$ cat src/rtl/muldiv_pkg.sv
// Shared RV32M definitions: funct3/funct7 codes, sequencer state encoding, operand-sign helpers.
// Latency: n/a (types, constants and pure functions only).
// Backpressure: n/a.
package muldiv_pkg;

    // M-extension funct3 codes
    localparam logic [2:0] FUNCT3_MUL    = 3'b000;
    localparam logic [2:0] FUNCT3_MULH   = 3'b001;
    localparam logic [2:0] FUNCT3_MULHSU = 3'b010;
    localparam logic [2:0] FUNCT3_MULHU  = 3'b011;
    localparam logic [2:0] FUNCT3_DIV    = 3'b100;
    localparam logic [2:0] FUNCT3_DIVU   = 3'b101;
    localparam logic [2:0] FUNCT3_REM    = 3'b110;
    localparam logic [2:0] FUNCT3_REMU   = 3'b111;

    // funct7 that selects the M-extension in the OP opcode space
    localparam logic [6:0] FUNCT7_MULDIV = 7'b0000001;

    // Sequencer state encodings
    localparam logic [1:0] STATE_IDLE = 2'b00;
    localparam logic [1:0] STATE_BUSY = 2'b01;
    localparam logic [1:0] STATE_DONE = 2'b10;

    typedef enum logic [1:0] {
        IDLE = STATE_IDLE,
        BUSY = STATE_BUSY,
        DONE = STATE_DONE
    } state_t;

    // Divide/remainder ops all have funct3[2] set.
    function automatic logic is_div_op(input logic [2:0] f3);
        return f3[2];
    endfunction

    // rs1 is signed for MUL, MULH, MULHSU, DIV, REM.
    function automatic logic rs1_is_signed(input logic [2:0] f3);
        return (f3 == FUNCT3_MUL) || (f3 == FUNCT3_MULH) || (f3 == FUNCT3_MULHSU) ||
               (f3 == FUNCT3_DIV) || (f3 == FUNCT3_REM);
    endfunction

    // rs2 is signed for MUL, MULH, DIV, REM.
    function automatic logic rs2_is_signed(input logic [2:0] f3);
        return (f3 == FUNCT3_MUL) || (f3 == FUNCT3_MULH) ||
               (f3 == FUNCT3_DIV) || (f3 == FUNCT3_REM);
    endfunction

endpackage

$ cat src/rtl/muldiv_iter_step.sv
// One iteration of shift-add multiply or restoring divide on the {hi,lo} working pair.
// Latency: purely combinational.
// Backpressure: none; the sequencer decides when to register the result. Divide path only with MULDIV_DIV_EN.
module muldiv_iter_step #(
    parameter int XLEN = 32
) (
    input  logic            div_mode,
    input  logic [XLEN-1:0] hi,
    input  logic [XLEN-1:0] lo,
    input  logic [XLEN-1:0] opnd,
    output logic [XLEN-1:0] hi_next,
    output logic [XLEN-1:0] lo_next
);

    // Multiply: hi is the partial-product accumulator, lo the multiplier shifting out LSB-first.
    logic [XLEN:0] add_sum;
    assign add_sum = {1'b0, hi} + (lo[0] ? {1'b0, opnd} : {(XLEN+1){1'b0}});

`ifdef MULDIV_DIV_EN
    // Divide: hi is the partial remainder, lo the dividend shifting out MSB-first while
    // quotient bits shift in at the bottom.
    logic [XLEN:0] trial;
    logic [XLEN:0] trial_diff;
    logic          trial_ge;
    assign trial      = {hi, lo[XLEN-1]};
    assign trial_diff = trial - {1'b0, opnd};
    assign trial_ge   = (trial >= {1'b0, opnd});
`else
    logic unused_div_mode;
    assign unused_div_mode = div_mode;
`endif

    // Select the add-shift or trial-subtract update for this iteration.
    always_comb begin
        hi_next = add_sum[XLEN:1];
        lo_next = {add_sum[0], lo[XLEN-1:1]};
`ifdef MULDIV_DIV_EN
        if (div_mode) begin
            hi_next = trial_ge ? trial_diff[XLEN-1:0] : trial[XLEN-1:0];
            lo_next = {lo[XLEN-2:0], trial_ge};
        end
`endif
    end

endmodule

$ cat src/rtl/muldiv_sequencer.sv
// Multi-cycle RV32M multiply/divide sequencer, one bit per cycle; stalls the core through busy.
// Latency: XLEN+1 edges accept-to-rsp_valid for normal ops, 1 edge for special/illegal ops.
// Backpressure: req_ready only in IDLE; result held in DONE until rsp_ready. MULDIV_DIV_EN enables divide.
module muldiv_sequencer
    import muldiv_pkg::*;
#(
    parameter int XLEN = 32
) (
    input  logic            clk,
    input  logic            rst,
    input  logic            req_valid,
    output logic            req_ready,
    input  logic [2:0]      funct3,
    input  logic [XLEN-1:0] rs1_data,
    input  logic [XLEN-1:0] rs2_data,
    output logic            rsp_valid,
    input  logic            rsp_ready,
    output logic [XLEN-1:0] rsp_data,
    output logic            rsp_illegal,
    output logic            busy
);

    localparam int             CW       = $clog2(XLEN);
    localparam logic [CW-1:0]  CNT_LAST = CW'(XLEN - 1);

    state_t          state;
    state_t          state_next;
    logic [CW-1:0]   cnt;
    logic [2:0]      op_q;
    logic [XLEN-1:0] opnd_q;
    logic [XLEN-1:0] hi_q;
    logic [XLEN-1:0] lo_q;
    logic            neg_q;
    logic [XLEN-1:0] rsp_data_q;

    // Accept-time operand conditioning
    logic            rs1_neg;
    logic            rs2_neg;
    logic [XLEN-1:0] rs1_abs;
    logic [XLEN-1:0] rs2_abs;
    logic            accept;
    logic            last_iter;

    // Ops that finish at accept with a fixed result
    logic            shortcut;
    logic [XLEN-1:0] shortcut_data;

    // Iteration datapath
    logic [XLEN-1:0]   hi_nx;
    logic [XLEN-1:0]   lo_nx;
    logic [2*XLEN-1:0] prod;
    logic [2*XLEN-1:0] prod_fix;
    logic [XLEN-1:0]   final_res;

    assign rs1_neg   = rs1_is_signed(funct3) & rs1_data[XLEN-1];
    assign rs2_neg   = rs2_is_signed(funct3) & rs2_data[XLEN-1];
    assign rs1_abs   = rs1_neg ? -rs1_data : rs1_data;
    assign rs2_abs   = rs2_neg ? -rs2_data : rs2_data;
    assign accept    = (state == IDLE) && req_valid;
    assign last_iter = (cnt == CNT_LAST);

`ifdef MULDIV_DIV_EN
    logic rem_neg_q;
    logic div_zero;
    logic div_ovf;

    // Signed overflow only exists for DIV/REM (funct3[0]==0 among divide ops).
    assign div_zero = is_div_op(funct3) && (rs2_data == '0);
    assign div_ovf  = is_div_op(funct3) && !funct3[0] &&
                      (rs1_data == {1'b1, {(XLEN-1){1'b0}}}) && (rs2_data == '1);

    // Divide-by-zero and signed overflow bypass the iteration loop.
    always_comb begin
        shortcut      = 1'b0;
        shortcut_data = '0;
        if (div_zero) begin
            shortcut      = 1'b1;
            shortcut_data = funct3[1] ? rs1_data : '1;
        end else if (div_ovf) begin
            shortcut      = 1'b1;
            shortcut_data = funct3[1] ? '0 : {1'b1, {(XLEN-1){1'b0}}};
        end
    end

    assign rsp_illegal = 1'b0;
`else
    logic rsp_illegal_q;

    // Without divide hardware, every divide op is answered at once as illegal.
    always_comb begin
        shortcut      = is_div_op(funct3);
        shortcut_data = '0;
    end

    assign rsp_illegal = rsp_illegal_q;
`endif

    muldiv_iter_step #(
        .XLEN (XLEN)
    ) u_step (
        .div_mode (op_q[2]),
        .hi       (hi_q),
        .lo       (lo_q),
        .opnd     (opnd_q),
        .hi_next  (hi_nx),
        .lo_next  (lo_nx)
    );

    assign prod     = {hi_nx, lo_nx};
    assign prod_fix = neg_q ? -prod : prod;

    // Sign-corrected result of the final iteration, selected by op.
    always_comb begin
        final_res = '0;
        case (op_q)
            FUNCT3_MUL:                               final_res = prod_fix[XLEN-1:0];
            FUNCT3_MULH, FUNCT3_MULHSU, FUNCT3_MULHU: final_res = prod_fix[2*XLEN-1:XLEN];
`ifdef MULDIV_DIV_EN
            FUNCT3_DIV, FUNCT3_DIVU:                  final_res = neg_q ? -lo_nx : lo_nx;
            FUNCT3_REM, FUNCT3_REMU:                  final_res = rem_neg_q ? -hi_nx : hi_nx;
`endif
            default:                                  final_res = '0;
        endcase
    end

    // State register.
    always_ff @(posedge clk) begin
        if (rst) begin
            state <= IDLE;
        end else begin
            state <= state_next;
        end
    end

    // Next-state logic and state-decoded handshake/stall outputs.
    always_comb begin
        state_next = state;
        req_ready  = 1'b0;
        rsp_valid  = 1'b0;
        busy       = 1'b1;
        case (state)
            IDLE: begin
                req_ready = 1'b1;
                busy      = 1'b0;
                if (req_valid) begin
                    state_next = shortcut ? DONE : BUSY;
                end
            end
            BUSY: begin
                if (last_iter) begin
                    state_next = DONE;
                end
            end
            DONE: begin
                rsp_valid = 1'b1;
                if (rsp_ready) begin
                    state_next = IDLE;
                end
            end
            default: begin
                state_next = IDLE;
            end
        endcase
    end

    // Operand capture at accept, one iteration per BUSY cycle, result capture on the last one.
    always_ff @(posedge clk) begin
        if (rst) begin
            cnt        <= '0;
            op_q       <= '0;
            opnd_q     <= '0;
            hi_q       <= '0;
            lo_q       <= '0;
            neg_q      <= 1'b0;
            rsp_data_q <= '0;
`ifdef MULDIV_DIV_EN
            rem_neg_q  <= 1'b0;
`else
            rsp_illegal_q <= 1'b0;
`endif
        end else begin
            if (accept) begin
                op_q  <= funct3;
                cnt   <= '0;
                hi_q  <= '0;
                neg_q <= rs1_neg ^ rs2_neg;
                if (is_div_op(funct3)) begin
                    lo_q   <= rs1_abs;
                    opnd_q <= rs2_abs;
                end else begin
                    lo_q   <= rs2_abs;
                    opnd_q <= rs1_abs;
                end
`ifdef MULDIV_DIV_EN
                rem_neg_q <= rs1_neg;
`else
                rsp_illegal_q <= shortcut;
`endif
                if (shortcut) begin
                    rsp_data_q <= shortcut_data;
                end
            end else if (state == BUSY) begin
                hi_q <= hi_nx;
                lo_q <= lo_nx;
                cnt  <= cnt + 1'b1;
                if (last_iter) begin
                    rsp_data_q <= final_res;
                end
            end
        end
    end

    assign rsp_data = rsp_data_q;

endmodule

$ cat config.mk
export PLATFORM = ihp-sg13g2
export DESIGN_NAME = muldiv_sequencer
export DESIGN_NICKNAME = d
export VERILOG_FILES = /design/src/rtl/muldiv_pkg.sv /design/src/rtl/muldiv_iter_step.sv /design/src/rtl/muldiv_sequencer.sv
export SDC_FILE = /design/constraint.sdc
export NUM_CORES = 1
export LEC_CHECK = 0
export BUFFER_PORTS_ARGS = -buffer_cell sg13g2_buf_2
export CAP_MARGIN = 20
export CORE_ASPECT_RATIO = 0.7
export CORE_MARGIN = 18
export CORE_UTILIZATION = 54
export CTS_BUF_LIST = sg13g2_buf_8
export DETAILED_ROUTE_END_ITERATION = 8
export HOLD_SLACK_MARGIN = 0.12
export PLACE_DENSITY = 0.73
export SYNTH_ARGS = -nofsm -noshare
export SYNTH_HDL_FRONTEND = slang
export SYNTH_SLANG_ARGS = --single-unit
$ cat constraint.sdc
create_clock -name clk -period 8.9 [get_ports clk]
set_input_delay 1.78 -clock clk [delete_from_list [all_inputs] [get_ports clk]]
set_output_delay 1.78 -clock clk [all_outputs]
set_load 0.005 [all_outputs]
### Yosys cells after proc, flatten, opt, wreduce, memory -nomap -nowiden

Index checks and enable logic that the tools add are counted.

* bits in registers: 140
* input port bits: 71
* output and inout port bits: 36
* logic and storage cells: 68

* add/subtract/negate cells: 5
* eq/ne operators: 14
* multiplexer cells: 21
* bitwise logic cells: 3
* reductions and logical operators: 16

Operator list (count)
* 2-to-1 mux 32 bit: 11
* 2-to-1 mux 64 bit: 1
* negator 32 bit: 2
* negator 64 bit: 1
* case mux 32 bit (2 select lines): 1
* adder 32 x 33 -> 33 bit: 1
* == test 3 x 2 -> 1 bit, second input constant: 3
* 2-to-1 mux 2 bit: 4
* != test 2 bit, second input constant: 4
* == test 3 x 1 -> 1 bit, second input constant: 2
* == test 3 bit, second input constant: 2
* logical NOT 3 bit: 2
* logical OR 1 bit: 6
* case mux 2 bit (3 select lines): 1
* AND reduction 3 bit: 2
* adder 5 x 1 -> 5 bit, second input constant: 1
* == test 5 bit, second input constant: 1
* nonzero test 2 bit: 2
* 2-to-1 mux 1 bit: 3
* OR reduction 3 bit: 1
* bitwise AND 1 bit: 2
* == test 2 x 1 -> 1 bit, second input constant: 1
* == test 2 bit, second input constant: 1
* logical NOT 2 bit: 1
* other kinds (3): 3

### Longest topological paths before layout

Gate-level depths: netlist of the first run.

* word-level depth: 9
* mapped depth: 23
* depth with buffers taken out: 14

### Modules after synthesis

A second synthesis of the first run with hierarchy kept.

* cell total of the unflattened synthesis: 1836
* area, all modules: 22957.3 sq um

Modules (own cells, without submodules)
* muldiv_sequencer: instances 1, cells an instance 1303, area an instance 17928.8 sq um, seq. area each 6809.4 sq um
* muldiv_iter_step: instances 1, cells an instance 533, area an instance 5028.6 sq um, seq. area each 0.0 sq um

### Least setup slack after synthesis of the first run

No wires, ideal clock.

* path type: input-to-reg
* start: in rs2_data[0]
* end: reg lo_q[30]
* library setup time: 123 ps
* arrival time: 3892 ps
* required time: 8777 ps
* path slack: 4885 ps
* stages on the path: 17
* path buffers: 4
* cells stage by stage: buf_1 or4_1 buf_1 or4_1 nor4_1 nand4_1 buf_1 nor4_1 nand2_1 or4_1 buf_1 nor3_1 a21oi_1 xor2_1 nor3_1 or4_1 a21oi_1

* longest elaborated chain between the ends: 4

RTL lines
* start, declared: line muldiv_sequencer.sv:15 `input logic [XLEN-1:0] rs2_data,`
* negator 32 bit: line muldiv_sequencer.sv:58 `assign rs2_abs = rs2_neg ? -rs2_data : rs2_data;`
* 2-to-1 mux 32 bit: line muldiv_sequencer.sv:58
* 2-to-1 mux 32 bit: line muldiv_sequencer.sv:187 `if (is_div_op(funct3)) begin`
* 2-to-1 mux 32 bit: line muldiv_sequencer.sv:182 `if (accept) begin`
* end signal, assigned: line muldiv_sequencer.sv:188 `lo_q <= rs1_abs;`
* end signal, assigned: line muldiv_sequencer.sv:191 `lo_q <= rs2_abs;`
* end signal, assigned: line muldiv_sequencer.sv:204 `lo_q <= lo_nx;`
* end, declared: line muldiv_sequencer.sv:32 `logic [XLEN-1:0] lo_q;`

Every way passes these cells.
A chain may end at the register's enable or synchronous reset.

### Worst setup path in the final report of the first run

* start: in rs1_data[0]
* end: reg opnd_q[30]

* longest elaborated chain between the ends: 3

RTL lines
* start, declared: line muldiv_sequencer.sv:14 `input logic [XLEN-1:0] rs1_data,`
* negator 32 bit: line muldiv_sequencer.sv:57 `assign rs1_abs = rs1_neg ? -rs1_data : rs1_data;`
* 2-to-1 mux 32 bit: line muldiv_sequencer.sv:57
* 2-to-1 mux 32 bit: line muldiv_sequencer.sv:187
* end signal, assigned: line muldiv_sequencer.sv:189 `opnd_q <= rs2_abs;`
* end signal, assigned: line muldiv_sequencer.sv:192 `opnd_q <= rs1_abs;`
* end, declared: line muldiv_sequencer.sv:30 `logic [XLEN-1:0] opnd_q;`

Every way passes these cells.

==> flow_summary.json, run 1 <==
{
  "drv_slew": 0,
  "yosys_warnings": 1,
  "die_area_mm2": 0.0640,
  "worstSetupStartpointType": "input port",
  "synth_area_leader_cell": "dfrbpq_1",
  "switchingPower_uw": 450,
  "nNetsFinal": 2328,
  "synth_flop_cell": "dfrbpq_1",
  "violations": "fanout limit",
  "ctsHoldBuffers": 0,
  "drc": 0,
  "synth_cells": 2078,
  "hpwl_mm": 48.9,
  "synth_seq_cells": 139,
  "hold_slack_ns": 0.305,
  "p_sw_frac": 0.241,
  "cts_max_level": 5,
  "wl_mm": 59.4,
  "status": "finished, violations left",
  "diodes": 0,
  "arrival_ns": 4.48,
  "overflow": 0,
  "grt_max_degree": 17,
  "portBuffers": 106,
  "slew-limit-headroom": 0.761,
  "cts_made_buffers": 49,
  "seq_area_frac_synth": 0.269,
  "rows": 47,
  "yosysUniqueCellTypes": 35,
  "core_mm2": 0.0459,
  "insertion_delay_ns": 0.31,
  "cap_violations": 0,
  "initial_utilization": 0.552,
  "setup_viol": 0,
  "fmax_mhz": 233,
  "cts_num_sinks": 139,
  "min_period_over_period": 0.483,
  "syn_avg_cell_area_um2": 12.2,
  "grt_use_metal3": 0.206,
  "finalSetupTns_ns": 0,
  "ys_top_cells_by_area": "dfrbpq_1, a21oi_1, xnor2_1",
  "gr-usage-metal2": 0.273,
  "grt_pass1_vias": 14123,
  "gp_congestion": 0.594,
  "end_kind": "flop",
  "cts_setup_buffers": 0,
  "p_leak_uw": 1.27,
  "hp-class": "flop to flop",
  "clockBufferDepth": 3,
  "min_period_ns": 4.29,
  "fillCellCount": 2629,
  "worstPathRequired_ns": 9.09,
  "finalHoldViolations": 0,
  "grt_util_metal4": 0.00388,
  "cts.repair.resized": 0,
  "io_pins": 107,
  "peakVddDrop_uv": 1390,
  "taps": 0,
  "grt-busiest-layer": "Metal2",
  "p_clk_frac": 0.336,
  "die_w_um": 295,
  "combinationalPowerShare": 0.172,
  "ant_nets": 0,
  "cts.clk_slew.worst_paths_ns": 0.02,
  "crit_type": "input port to flop",
  "cts_tree": "done",
  "crit_path_max_fanout": 6,
  "synthesis.area_mm2": 0.0253,
  "grt_pass1_wl_mm": 92.0,
  "drt_iter0_drc": 1031,
  "drv_fanout": 1,
  "wl_per_cell_um": 26.2,
  "p_seq_frac": 0.492,
  "clock_skew_ns": 0.00824,
  "rsz0062_at_grt": "no",
  "power.density_mw_per_mm2": 68.2,
  "antenna_found_initial": 0,
  "via_count": 14509,
  "worst_pin_slew_ns": 0.600,
  "synth_top_area_frac": 0.269,
  "syn2layout_area_growth_pct": 7.87,
  "vias_per_cell": 6.40,
  "p_int_uw": 1410,
  "rrSetupSlack_ns": 4.74,
  "die_y_um": 217,
  "drive_above_1_share": 0.0715,
  "drt-pass1-iter-count": 5,
  "power.total_uw": 1860,
  "gr-usage-all-layers": 0.119,
  "root_buffer": "buf_8"
}
[metal layers]
metal	share of wire	routed length (µm)
Metal5	0.00064	38
Metal4	0.051	3020
Metal3	0.47	27800
Metal2	0.48	28600
[worst paths after layout]
| check | from | end | cells after the start |
|---|---|---|---|
| max reg2reg | lo_q[0]$_SDFFE_PP0P_ | rsp_data[29]$_SDFFE_PP0P_ | 20 |
| min reg2reg | hi_q[18]$_SDFFE_PP0P_ | hi_q[18]$_SDFFE_PP0P_ | 2 |
| max | rs1_data[0] | opnd_q[30]$_SDFFE_PP0P_ | 15 |
| min | hi_q[18]$_SDFFE_PP0P_ | hi_q[18]$_SDFFE_PP0P_ | 2 |
[worst max-delay path, stage by stage]
cell	delay [ns]
buf_2	0.09
nor4_1	0.33
and4_1	0.27
and4_1	0.22
nand4_1	0.28
nor4_1	0.29
nand4_1	0.36
nor4_1	0.29
a21oi_1	0.14
xnor2_1	0.13
nor2_1	0.06
a21oi_1	0.08
nor2_1	0.04
a21oi_1	0.08
nor2_1	0.04
[power groups by stage]
stage,clock (µW),sequential (µW),combinational [µW]
6_report,626,916,321
5_1_grt,658,919,350
4_1_cts,627,915,314
3_5_place_dp,0,922,312
3_3_place_gp,0,921,305
2_1_floorplan,0,898,259
[state kept, by name, indices dropped and copies added (netlist names)]
register and cells:
rsp_data 32, cnt 5, op_q 3, lo_q 32, state 2, opnd_q 32
neg_q 1, hi_q 32
[cell type report]
type	count	area [µm²]	share of cell area
Timing Repair Buffer	283	2250	0.0822
Multi-Input combinational cell	1592	15700	0.576
Inverter	53	288	0.0106
Tie cell	139	1010	0.0369
Sequential cell	139	6810	0.249
Clock buffer	49	1160	0.0423
Clock inverter	11	59.9	0.00219
[cells in the mapped netlist, types with 29 or more instances]
library cell,number
mux2_1,36
buf_1,224
and2_1,42
nor2_1,227
a21o_1,29
a221oi_1,38
inv_1,53
nor2b_1,81
a22oi_1,59
xnor2_1,115
o21ai_1,163
xor2_1,63
nand2_1,216
nor3_1,66
nand3_1,82
dfrbpq_1,139
buf_2,42
a21oi_1,203
or2_1,37
[placed cells by master (no fill, tap or decap), drive strengths merged]
cell and count:
a221oi 38, or2 37, nor2b 81, nor4 23
or3 17, nor2 228, xor2 63, a21oi 204
xnor2 115, tiehi 139, nand3b 10, and4 7
nand4 23, a22oi 59, or4 14, mux2 36
nand2b 24, nor3 67, buf 332, inv 64
and2 42, o21ai 163, and3 14, nand3 82
nand2 216, dfrbpq 139, a21o 29
[stage by stage]
step,worst slack (ns),cell area [µm²],cells,util
CTS,4.68,27300,2266,0.595
global route,4.39,27300,2266,0.595
finish,4.61,27300,2266,0.595
floorplan,4.88,26300,2216,-
detailed placement,4.35,26100,2206,0.569
global placement,4.53,26100,2206,0.569
[cell families after synthesis]
kind of cell | count (synthesis) | share of synthesized area
AO/OA/AOI/OAI | 493 | 0.193
multiplexers | 36 | 0.0258
flip-flops | 139 | 0.269
AND/OR/NAND/NOR | 885 | 0.301
other | 1 | 0.000287
XOR/XNOR | 178 | 0.102
buffers and inverters | 346 | 0.109
(Power assumes the default switching activity.)
==> inputs of run 2 (changes only) <==
--- a/config.mk
+++ b/config.mk
@@ -5,6 +5,7 @@
 export SDC_FILE = /design/constraint.sdc
 export NUM_CORES = 1
 export LEC_CHECK = 0
+export ABC_AREA = 1
 export BUFFER_PORTS_ARGS = -buffer_cell sg13g2_buf_2
 export CAP_MARGIN = 20
 export CORE_ASPECT_RATIO = 0.7
@@ -13,7 +14,7 @@
 export CTS_BUF_LIST = sg13g2_buf_8
 export DETAILED_ROUTE_END_ITERATION = 8
 export HOLD_SLACK_MARGIN = 0.12
-export PLACE_DENSITY = 0.73
+export PLACE_DENSITY = 0.74
 export SYNTH_ARGS = -nofsm -noshare
 export SYNTH_HDL_FRONTEND = slang
 export SYNTH_SLANG_ARGS = --single-unit
==> constraint.sdc (replaced) <==
create_clock -name clk -period 4.33 [get_ports clk]
set_input_delay 0.866 -clock clk [delete_from_list [all_inputs] [get_ports clk]]
set_output_delay 0.866 -clock clk [all_outputs]
set_load 0.005 [all_outputs]
==> run 2 against run 1 <==
Net effect:
- the run still ends with fanout limit unresolved
- sequential power up 110%
- power increased by 100%
- non-clock buffer count decreased by 71
- sequential share of layout area up 5.1 points
- largest cell class unchanged
==> flow_summary.json, run 2 <==
{
  "finalHoldViolations": 0,
  "ctsHoldBuffers": 0,
  "drive_above_1_share": 0.0963,
  "hold_slack_ns": 0.295,
  "clock_skew_ns": 0.00860,
  "drt_iter0_drc": 629,
  "cts_made_buffers": 49,
  "cts_num_sinks": 139,
  "layout_commonest_cell": "nand2_1",
  "worstPathRequired_ns": 4.52,
  "violations": "fanout limit",
  "min_path_cells": 2,
  "drv_fanout": 1,
  "drt-pass1-iter-count": 4,
  "wl_metal2_mm": 19.3,
  "routed-wl-metal3_mm": 25.5,
  "taps": 0,
  "insertion_delay_ns": 0.31,
  "grt_pass1_vias": 11307,
  "worstSetupStartpointType": "input port",
  "rrSetupSlack_ns": 0.49,
  "synth.most_common_cell": "nand2_1",
  "worstHoldStart": "opnd_q[17]$_SDFFE_PP0P_",
  "r2r_end": "rsp_data[31]$_SDFFE_PP0P_",
  "min_period_over_period": 0.914,
  "core_mm2": 0.0351,
  "via_count": 10984,
  "worstHoldEndpoint": "opnd_q[17]$_SDFFE_PP0P_",
  "io_pins": 107,
  "fillCellCount": 1924,
  "vias_per_cell": 5.72,
  "ant_nets": 0,
  "worst_pin_slew_ns": 0.619,
  "syn2layout_area_growth_pct": 16.5,
  "clockBufferDepth": 3,
  "gp_congestion": 0.566,
  "finalSetupTns_ns": 0,
  "yosys_warnings": 1,
  "grt_pass1_wl_mm": 70.9,
  "fmax_mhz": 253,
  "cts_max_level": 5,
  "crit_type": "input port to flop",
  "power.density_mw_per_mm2": 166,
  "synth_cells": 1598,
  "r2r-start": "lo_q[1]$_SDFFE_PP0P_",
  "peakVddDrop_uv": 3450,
  "slew-limit-headroom": 0.753,
  "synth_seq_cells": 139,
  "initial_utilization": 0.555,
  "rsz0062_at_grt": "no",
  "cts.clk_slew.worst_paths_ns": 0.03,
  "hpwl_mm": 37.6,
  "wl_per_cell_um": 24.0,
  "synth_flop_cell": "dfrbpq_1",
  "reg2reg_depth": 35,
  "syn_avg_cell_area_um2": 12.2,
  "p_leak_uw": 0.870,
  "wl_mm": 46.1,
  "synthesis.area_mm2": 0.0195,
  "die_area_mm2": 0.0512,
  "antenna_found_initial": 0,
  "cap_violations": 0,
  "crit_path_max_fanout": 4,
  "grt_max_degree": 17,
  "root_buffer": "buf_8",
  "gr-usage-all-layers": 0.117,
  "arrival_ns": 4.14,
  "ff_latch_area_mm2": 0.00681,
  "die_w_um": 263,
  "min_period_ns": 3.96,
  "diodes": 0,
  "final_cell_mix": "nand2_1, a21oi_1, nor2_1",
  "multiInputGateArea_mm2": 0.0110,
  "yosysUniqueCellTypes": 33,
  "hp-class": "flop to flop",
  "drc": 0,
  "wl_metal4_mm": 1.10,
  "status": "finished, violations left",
  "cts_tree": "done",
  "yosys-top-cells-count": "nand2_1, a21oi_1, nor2_1, o21ai_1, inv_1",
  "end_kind": "flop",
  "synth_top_area_frac": 0.350,
  "die_y_um": 195,
  "synth_area_leader_cell": "dfrbpq_1",
  "portBuffers": 106,
  "overflow": 0,
  "drv_slew": 0,
  "nNetsFinal": 1983,
  "rows": 41,
  "setup_viol": 0,
  "seq_area_frac_synth": 0.350,
  "ys_top_cells_by_area": "dfrbpq_1, a21oi_1, nand2_1"
}
-- run 2: cell types whose count changed after synthesis, moves of 33 or more --
cell	before	now
nor2b_1	81	20
or2_1	37	0
inv_1	53	159
buf_2	42	1
nor2_1	227	192
buf_1	224	77
and2_1	42	9
a22oi_1	59	15
mux2_1	36	0
xnor2_1	115	55
-- run 2: critical path, stage by stage --
cell	delay, ns
buf_2	0.07
inv_1	0.07
nand3b_1	0.12
nand2b_1	0.12
nand2b_1	0.13
nor3_2	0.14
nand3b_1	0.14
nor2_1	0.11
inv_1	0.06
nor3_1	0.12
nand2b_1	0.10
nor2_1	0.09
inv_1	0.06
nor3_1	0.12
nor2b_1	0.21
nand3b_1	0.16
nor3_1	0.19
nand3b_1	0.15
nor2_1	0.10
nand2b_1	0.11
nor3_1	0.19
nand3b_1	0.16
nand2b_1	0.13
nand2_1	0.05
xor2_1	0.14
nor2_1	0.07
nor3_1	0.11
a21oi_1	0.07
-- run 2: area by class of cell --
cell class,count,share of cell area
clock buffer,49,0.0509
clock inverter,11,0.00264
inverter,162,0.0391
multi-input combinational,1209,0.486
sequential,139,0.300
tie,139,0.0445
timing repair buffer,212,0.0764
-- run 2: kinds of logic (layout without fill, tap and decap cells) --
logic type / count (synthesis) / after routing / share of synthesized area
other: 1 / 139 / 0.000373
XOR/XNOR: 98 / 98 / 0.0731
AND/OR/NAND/NOR: 683 / 683 / 0.287
AO/OA/AOI/OAI: 428 / 428 / 0.206
buffers and inverters: 249 / 434 / 0.0838
flip-flops: 139 / 139 / 0.350
-- run 2: metrics by stage --
step | std cells | util | instance area (µm²) | worst slack (ns) | total power, µW
after detailed placement | 1860 | 0.611 | 21500 | 0.0304 | 2490
after CTS | 1920 | 0.646 | 22700 | 0.363 | 3760
after global routing | 1921 | 0.646 | 22700 | 0.0531 | 3920
after global placement | 1860 | 0.611 | 21500 | 0.220 | 2480
final | 1921 | 0.646 | 22700 | 0.374 | 3770
after floorplan | 1736 | - | 20500 | 0.661 | 2300
-- run 2: worst max path at each step --
| stage | cells after the start | slack, ns | end | startpoint |
|---|---|---|---|---|
| global route | 28 | 0.05 | lo_q[30]$_SDFFE_PP0P_ | rs1_data[0] |
| global placement | 28 | 0.22 | lo_q[30]$_SDFFE_PP0P_ | rs1_data[0] |
| CTS | 28 | 0.36 | lo_q[30]$_SDFFE_PP0P_ | rs1_data[0] |
| finish | 28 | 0.37 | lo_q[30]$_SDFFE_PP0P_ | rs1_data[0] |
| detailed placement | 28 | 0.03 | lo_q[30]$_SDFFE_PP0P_ | rs1_data[0] |
| floorplan | 27 | 0.66 | lo_q[30]$_SDFFE_PP0P_ | rs1_data[0] |
-- run 2: metal layers --
| metal | share of wire | GRT usage |
|---|---|---|
| Metal2 | 0.42 | 0.228 |
| Metal3 | 0.55 | 0.238 |
| Metal4 | 0.024 | 0.000250 |
| Metal5 | 0.0041 | 0 |
-- run 2: power breakdown --
part,switching [µW],total (µW),internal (µW)
Clock,443,1280,835
Sequential,50.0,1900,1850
Combinational,404,600,195
-- run 2: what timing repair did --
item,in CTS,in global routing
setup endpoints to repair,0,6
gates resized for setup,0,2
setup buffers,0,1
==> inputs of run 3 (changes only) <==
--- a/config.mk
+++ b/config.mk
@@ -5,7 +5,6 @@
 export SDC_FILE = /design/constraint.sdc
 export NUM_CORES = 1
 export LEC_CHECK = 0
-export ABC_AREA = 1
 export BUFFER_PORTS_ARGS = -buffer_cell sg13g2_buf_2
 export CAP_MARGIN = 20
 export CORE_ASPECT_RATIO = 0.7
@@ -14,7 +13,7 @@
 export CTS_BUF_LIST = sg13g2_buf_8
 export DETAILED_ROUTE_END_ITERATION = 8
 export HOLD_SLACK_MARGIN = 0.12
-export PLACE_DENSITY = 0.74
+export PLACE_DENSITY = 0.73
 export SYNTH_ARGS = -nofsm -noshare
 export SYNTH_HDL_FRONTEND = slang
 export SYNTH_SLANG_ARGS = --single-unit
==> run 3 against run 2 <==
Net effect:
- the run still ends with fanout limit unresolved
- sequential power about the same
- via count up 34%
- register-to-register slack about the same
- sequential share of layout area down 5.1 points
- clock skew up 0.0026 ns
- sequential cell count unchanged
- routed wire length up 32%
- largest power group unchanged
==> flow_summary.json, run 3 (same netlist as run 1, synthesis figures left out) <==
{
  "status": "finished, violations left",
  "violations": "fanout limit",
  "p_leak_uw": 1.27,
  "drive_above_1_share": 0.0719,
  "finalSetupTns_ns": 0,
  "crit_path_start": "lo_q[0]$_SDFFE_PP0P_",
  "io_pins": 107,
  "p_clk_frac": 0.338,
  "worst_pin_slew_ns": 0.545,
  "ctsHoldBuffers": 0,
  "drv_fanout": 1,
  "setup_viol": 0,
  "vias_per_cell": 6.50,
  "initial_utilization": 0.552,
  "layout_commonest_cell": "nor2_1",
  "gp_congestion": 0.597,
  "path_buf_inv": 5,
  "grt_pass1_vias": 14351,
  "drc": 0,
  "clock_skew_ns": 0.0112,
  "insertion_delay_ns": 0.31,
  "place_area_mm2": 0.0261,
  "die_y_um": 217,
  "fillCellCount": 2622,
  "slew-limit-headroom": 0.783,
  "crit_type": "flop to flop",
  "die_w_um": 295,
  "wl_per_cell_um": 26.8,
  "cts.clk_slew.worst_paths_ns": 0.03,
  "fmax_mhz": 261,
  "hpwl_mm": 49.6,
  "r2r-start": "lo_q[0]$_SDFFE_PP0P_",
  "peakVddDrop_uv": 4010,
  "drt_iter0_drc": 1136,
  "switchingPower_uw": 932,
  "design_area_mm2": 0.0273,
  "end_kind": "flop",
  "portBuffers": 106,
  "reg2reg_depth": 17,
  "core_mm2": 0.0459,
  "rrSetupSlack_ns": 0.50,
  "worstHoldStart": "rsp_data[25]$_SDFFE_PP0P_",
  "antenna_found_initial": 0,
  "worstSetupStartpointType": "flop",
  "grt_pass1_wl_mm": 93.5,
  "diodes": 0,
  "grt_max_degree": 17,
  "worstHoldEndpoint": "rsp_data[25]$_SDFFE_PP0P_",
  "min_period_over_period": 0.885,
  "cts_tree": "done",
  "crit_path_max_fanout": 8,
  "rows": 47,
  "combinationalPowerShare": 0.172,
  "r2r_end": "rsp_data[28]$_SDFFE_PP0P_",
  "p_seq_frac": 0.491,
  "nNetsFinal": 2330,
  "ff_latch_area_mm2": 0.00681,
  "power.density_mw_per_mm2": 140,
  "min_path_cells": 2,
  "cap_violations": 0,
  "p_sw_frac": 0.243,
  "die_area_mm2": 0.0640,
  "cts_max_level": 5,
  "min_period_ns": 3.83,
  "cts_setup_buffers": 0,
  "path_common_cell": "buf_1",
  "gr-usage-all-layers": 0.121,
  "cts_num_sinks": 139,
  "syn2layout_area_growth_pct": 7.93,
  "overflow": 0,
  "multiInputGateArea_mm2": 0.0157,
  "cp_cell_sequence": "buf_1 > buf_1 > inv_1 > buf_2 > buf_1 > o21ai_1 > nand3_1 > nor4_1 > nor3_1 > o21ai_1 > nor3_1 > a21o_1 > a221oi_1 > or3_1 > a21o_1 > nand3_1 > a221oi_1",
  "arrival_ns": 3.99,
  "cts_made_buffers": 49,
  "cts.repair.resized": 0,
  "final_cell_mix": "nor2_1, nand2_1, a21oi_1",
  "drv_slew": 0,
  "crit_path_max_incr_delay_ns": 0.40,
  "finalHoldViolations": 0,
  "p_int_uw": 2900,
  "clockBufferDepth": 3,
  "critPathTopFamily": "compound AO/OA/AOI/OAI gates",
  "root_buffer": "buf_8",
  "ant_nets": 0,
  "hp-class": "flop to flop",
  "cp.depth": 17,
  "worstPathRequired_ns": 4.49,
  "via_count": 14751,
  "rsz0062_at_grt": "no",
  "cpMaxStageDelayCell": "nor4_1",
  "drt-pass1-iter-count": 5,
  "fin_util": 0.596,
  "taps": 0,
  "wl_mm": 60.7
}
## run 3: changes by cell type in the layout (fill, tap and decap cells not counted), sizes merged, moves of 32 or more
| cell | change |
|---|---|
| a22oi | +44 |
| inv | -109 |
| or2 | +37 |
| a221oi | +32 |
| buf | +73 |
| xnor2 | +60 |
| nor2b | +58 |
| and2 | +33 |
| mux2 | +36 |
## run 3: final cells by class
cell class	instances	share of cell area
timing repair buffer	285	0.0828
inverter	53	0.0106
clock inverter	11	0.00219
tie	139	0.0369
clock buffer	49	0.0423
sequential	139	0.249
multi-input combinational	1592	0.576
## run 3: worst max-delay path by stage
| stage | slack, ns | end |
|---|---|---|
| finish | 0.50 | rsp_data[28]$_SDFFE_PP0P_ |
| global placement | 0.58 | lo_q[30]$_SDFFE_PP0P_ |
| CTS | 0.69 | rsp_data[29]$_SDFFE_PP0P_ |
| detailed placement | 0.55 | opnd_q[31]$_SDFFE_PP0P_ |
| floorplan | 1.23 | lo_q[30]$_SDFFE_PP0P_ |
| global route | 0.33 | rsp_data[28]$_SDFFE_PP0P_ |
## run 3: routing by layer
metal / wire, µm / up-vias / track usage
Metal1: - / 7290 / -
Metal4: 3930 / 14 / 0.00605
Metal3: 28200 / 646 / 0.207
Metal2: 28500 / 6801 / 0.279
Metal5: 92 / - / 0
## run 3: through the flow
step / hold slack, ns / total power [µW] / setup slack [ns] / cells
finish: 0.307 / 3840 / 0.497 / 2268
CTS: 0.310 / 3830 / 0.690 / 2268
floorplan: 0.288 / 2380 / 1.23 / 2216
global route: 0.329 / 3980 / 0.325 / 2268
global placement: 0.294 / 2520 / 0.581 / 2208
detailed placement: 0.304 / 2540 / 0.550 / 2208
## run 3: worst min-delay path, cell delays in order, from the launching register on
cell	delay, ns
dfrbpq_1	0.17
nand3_1	0.04
a21oi_1	0.05
## run 3: power groups by stage
stage	Sequential, µW	Clock (µW)	Combinational (µW)
floorplan	1850	0	532
global placement	1890	0	630
detailed placement	1890	0	642
CTS	1880	1300	645
global route	1890	1370	718
finish	1880	1300	658
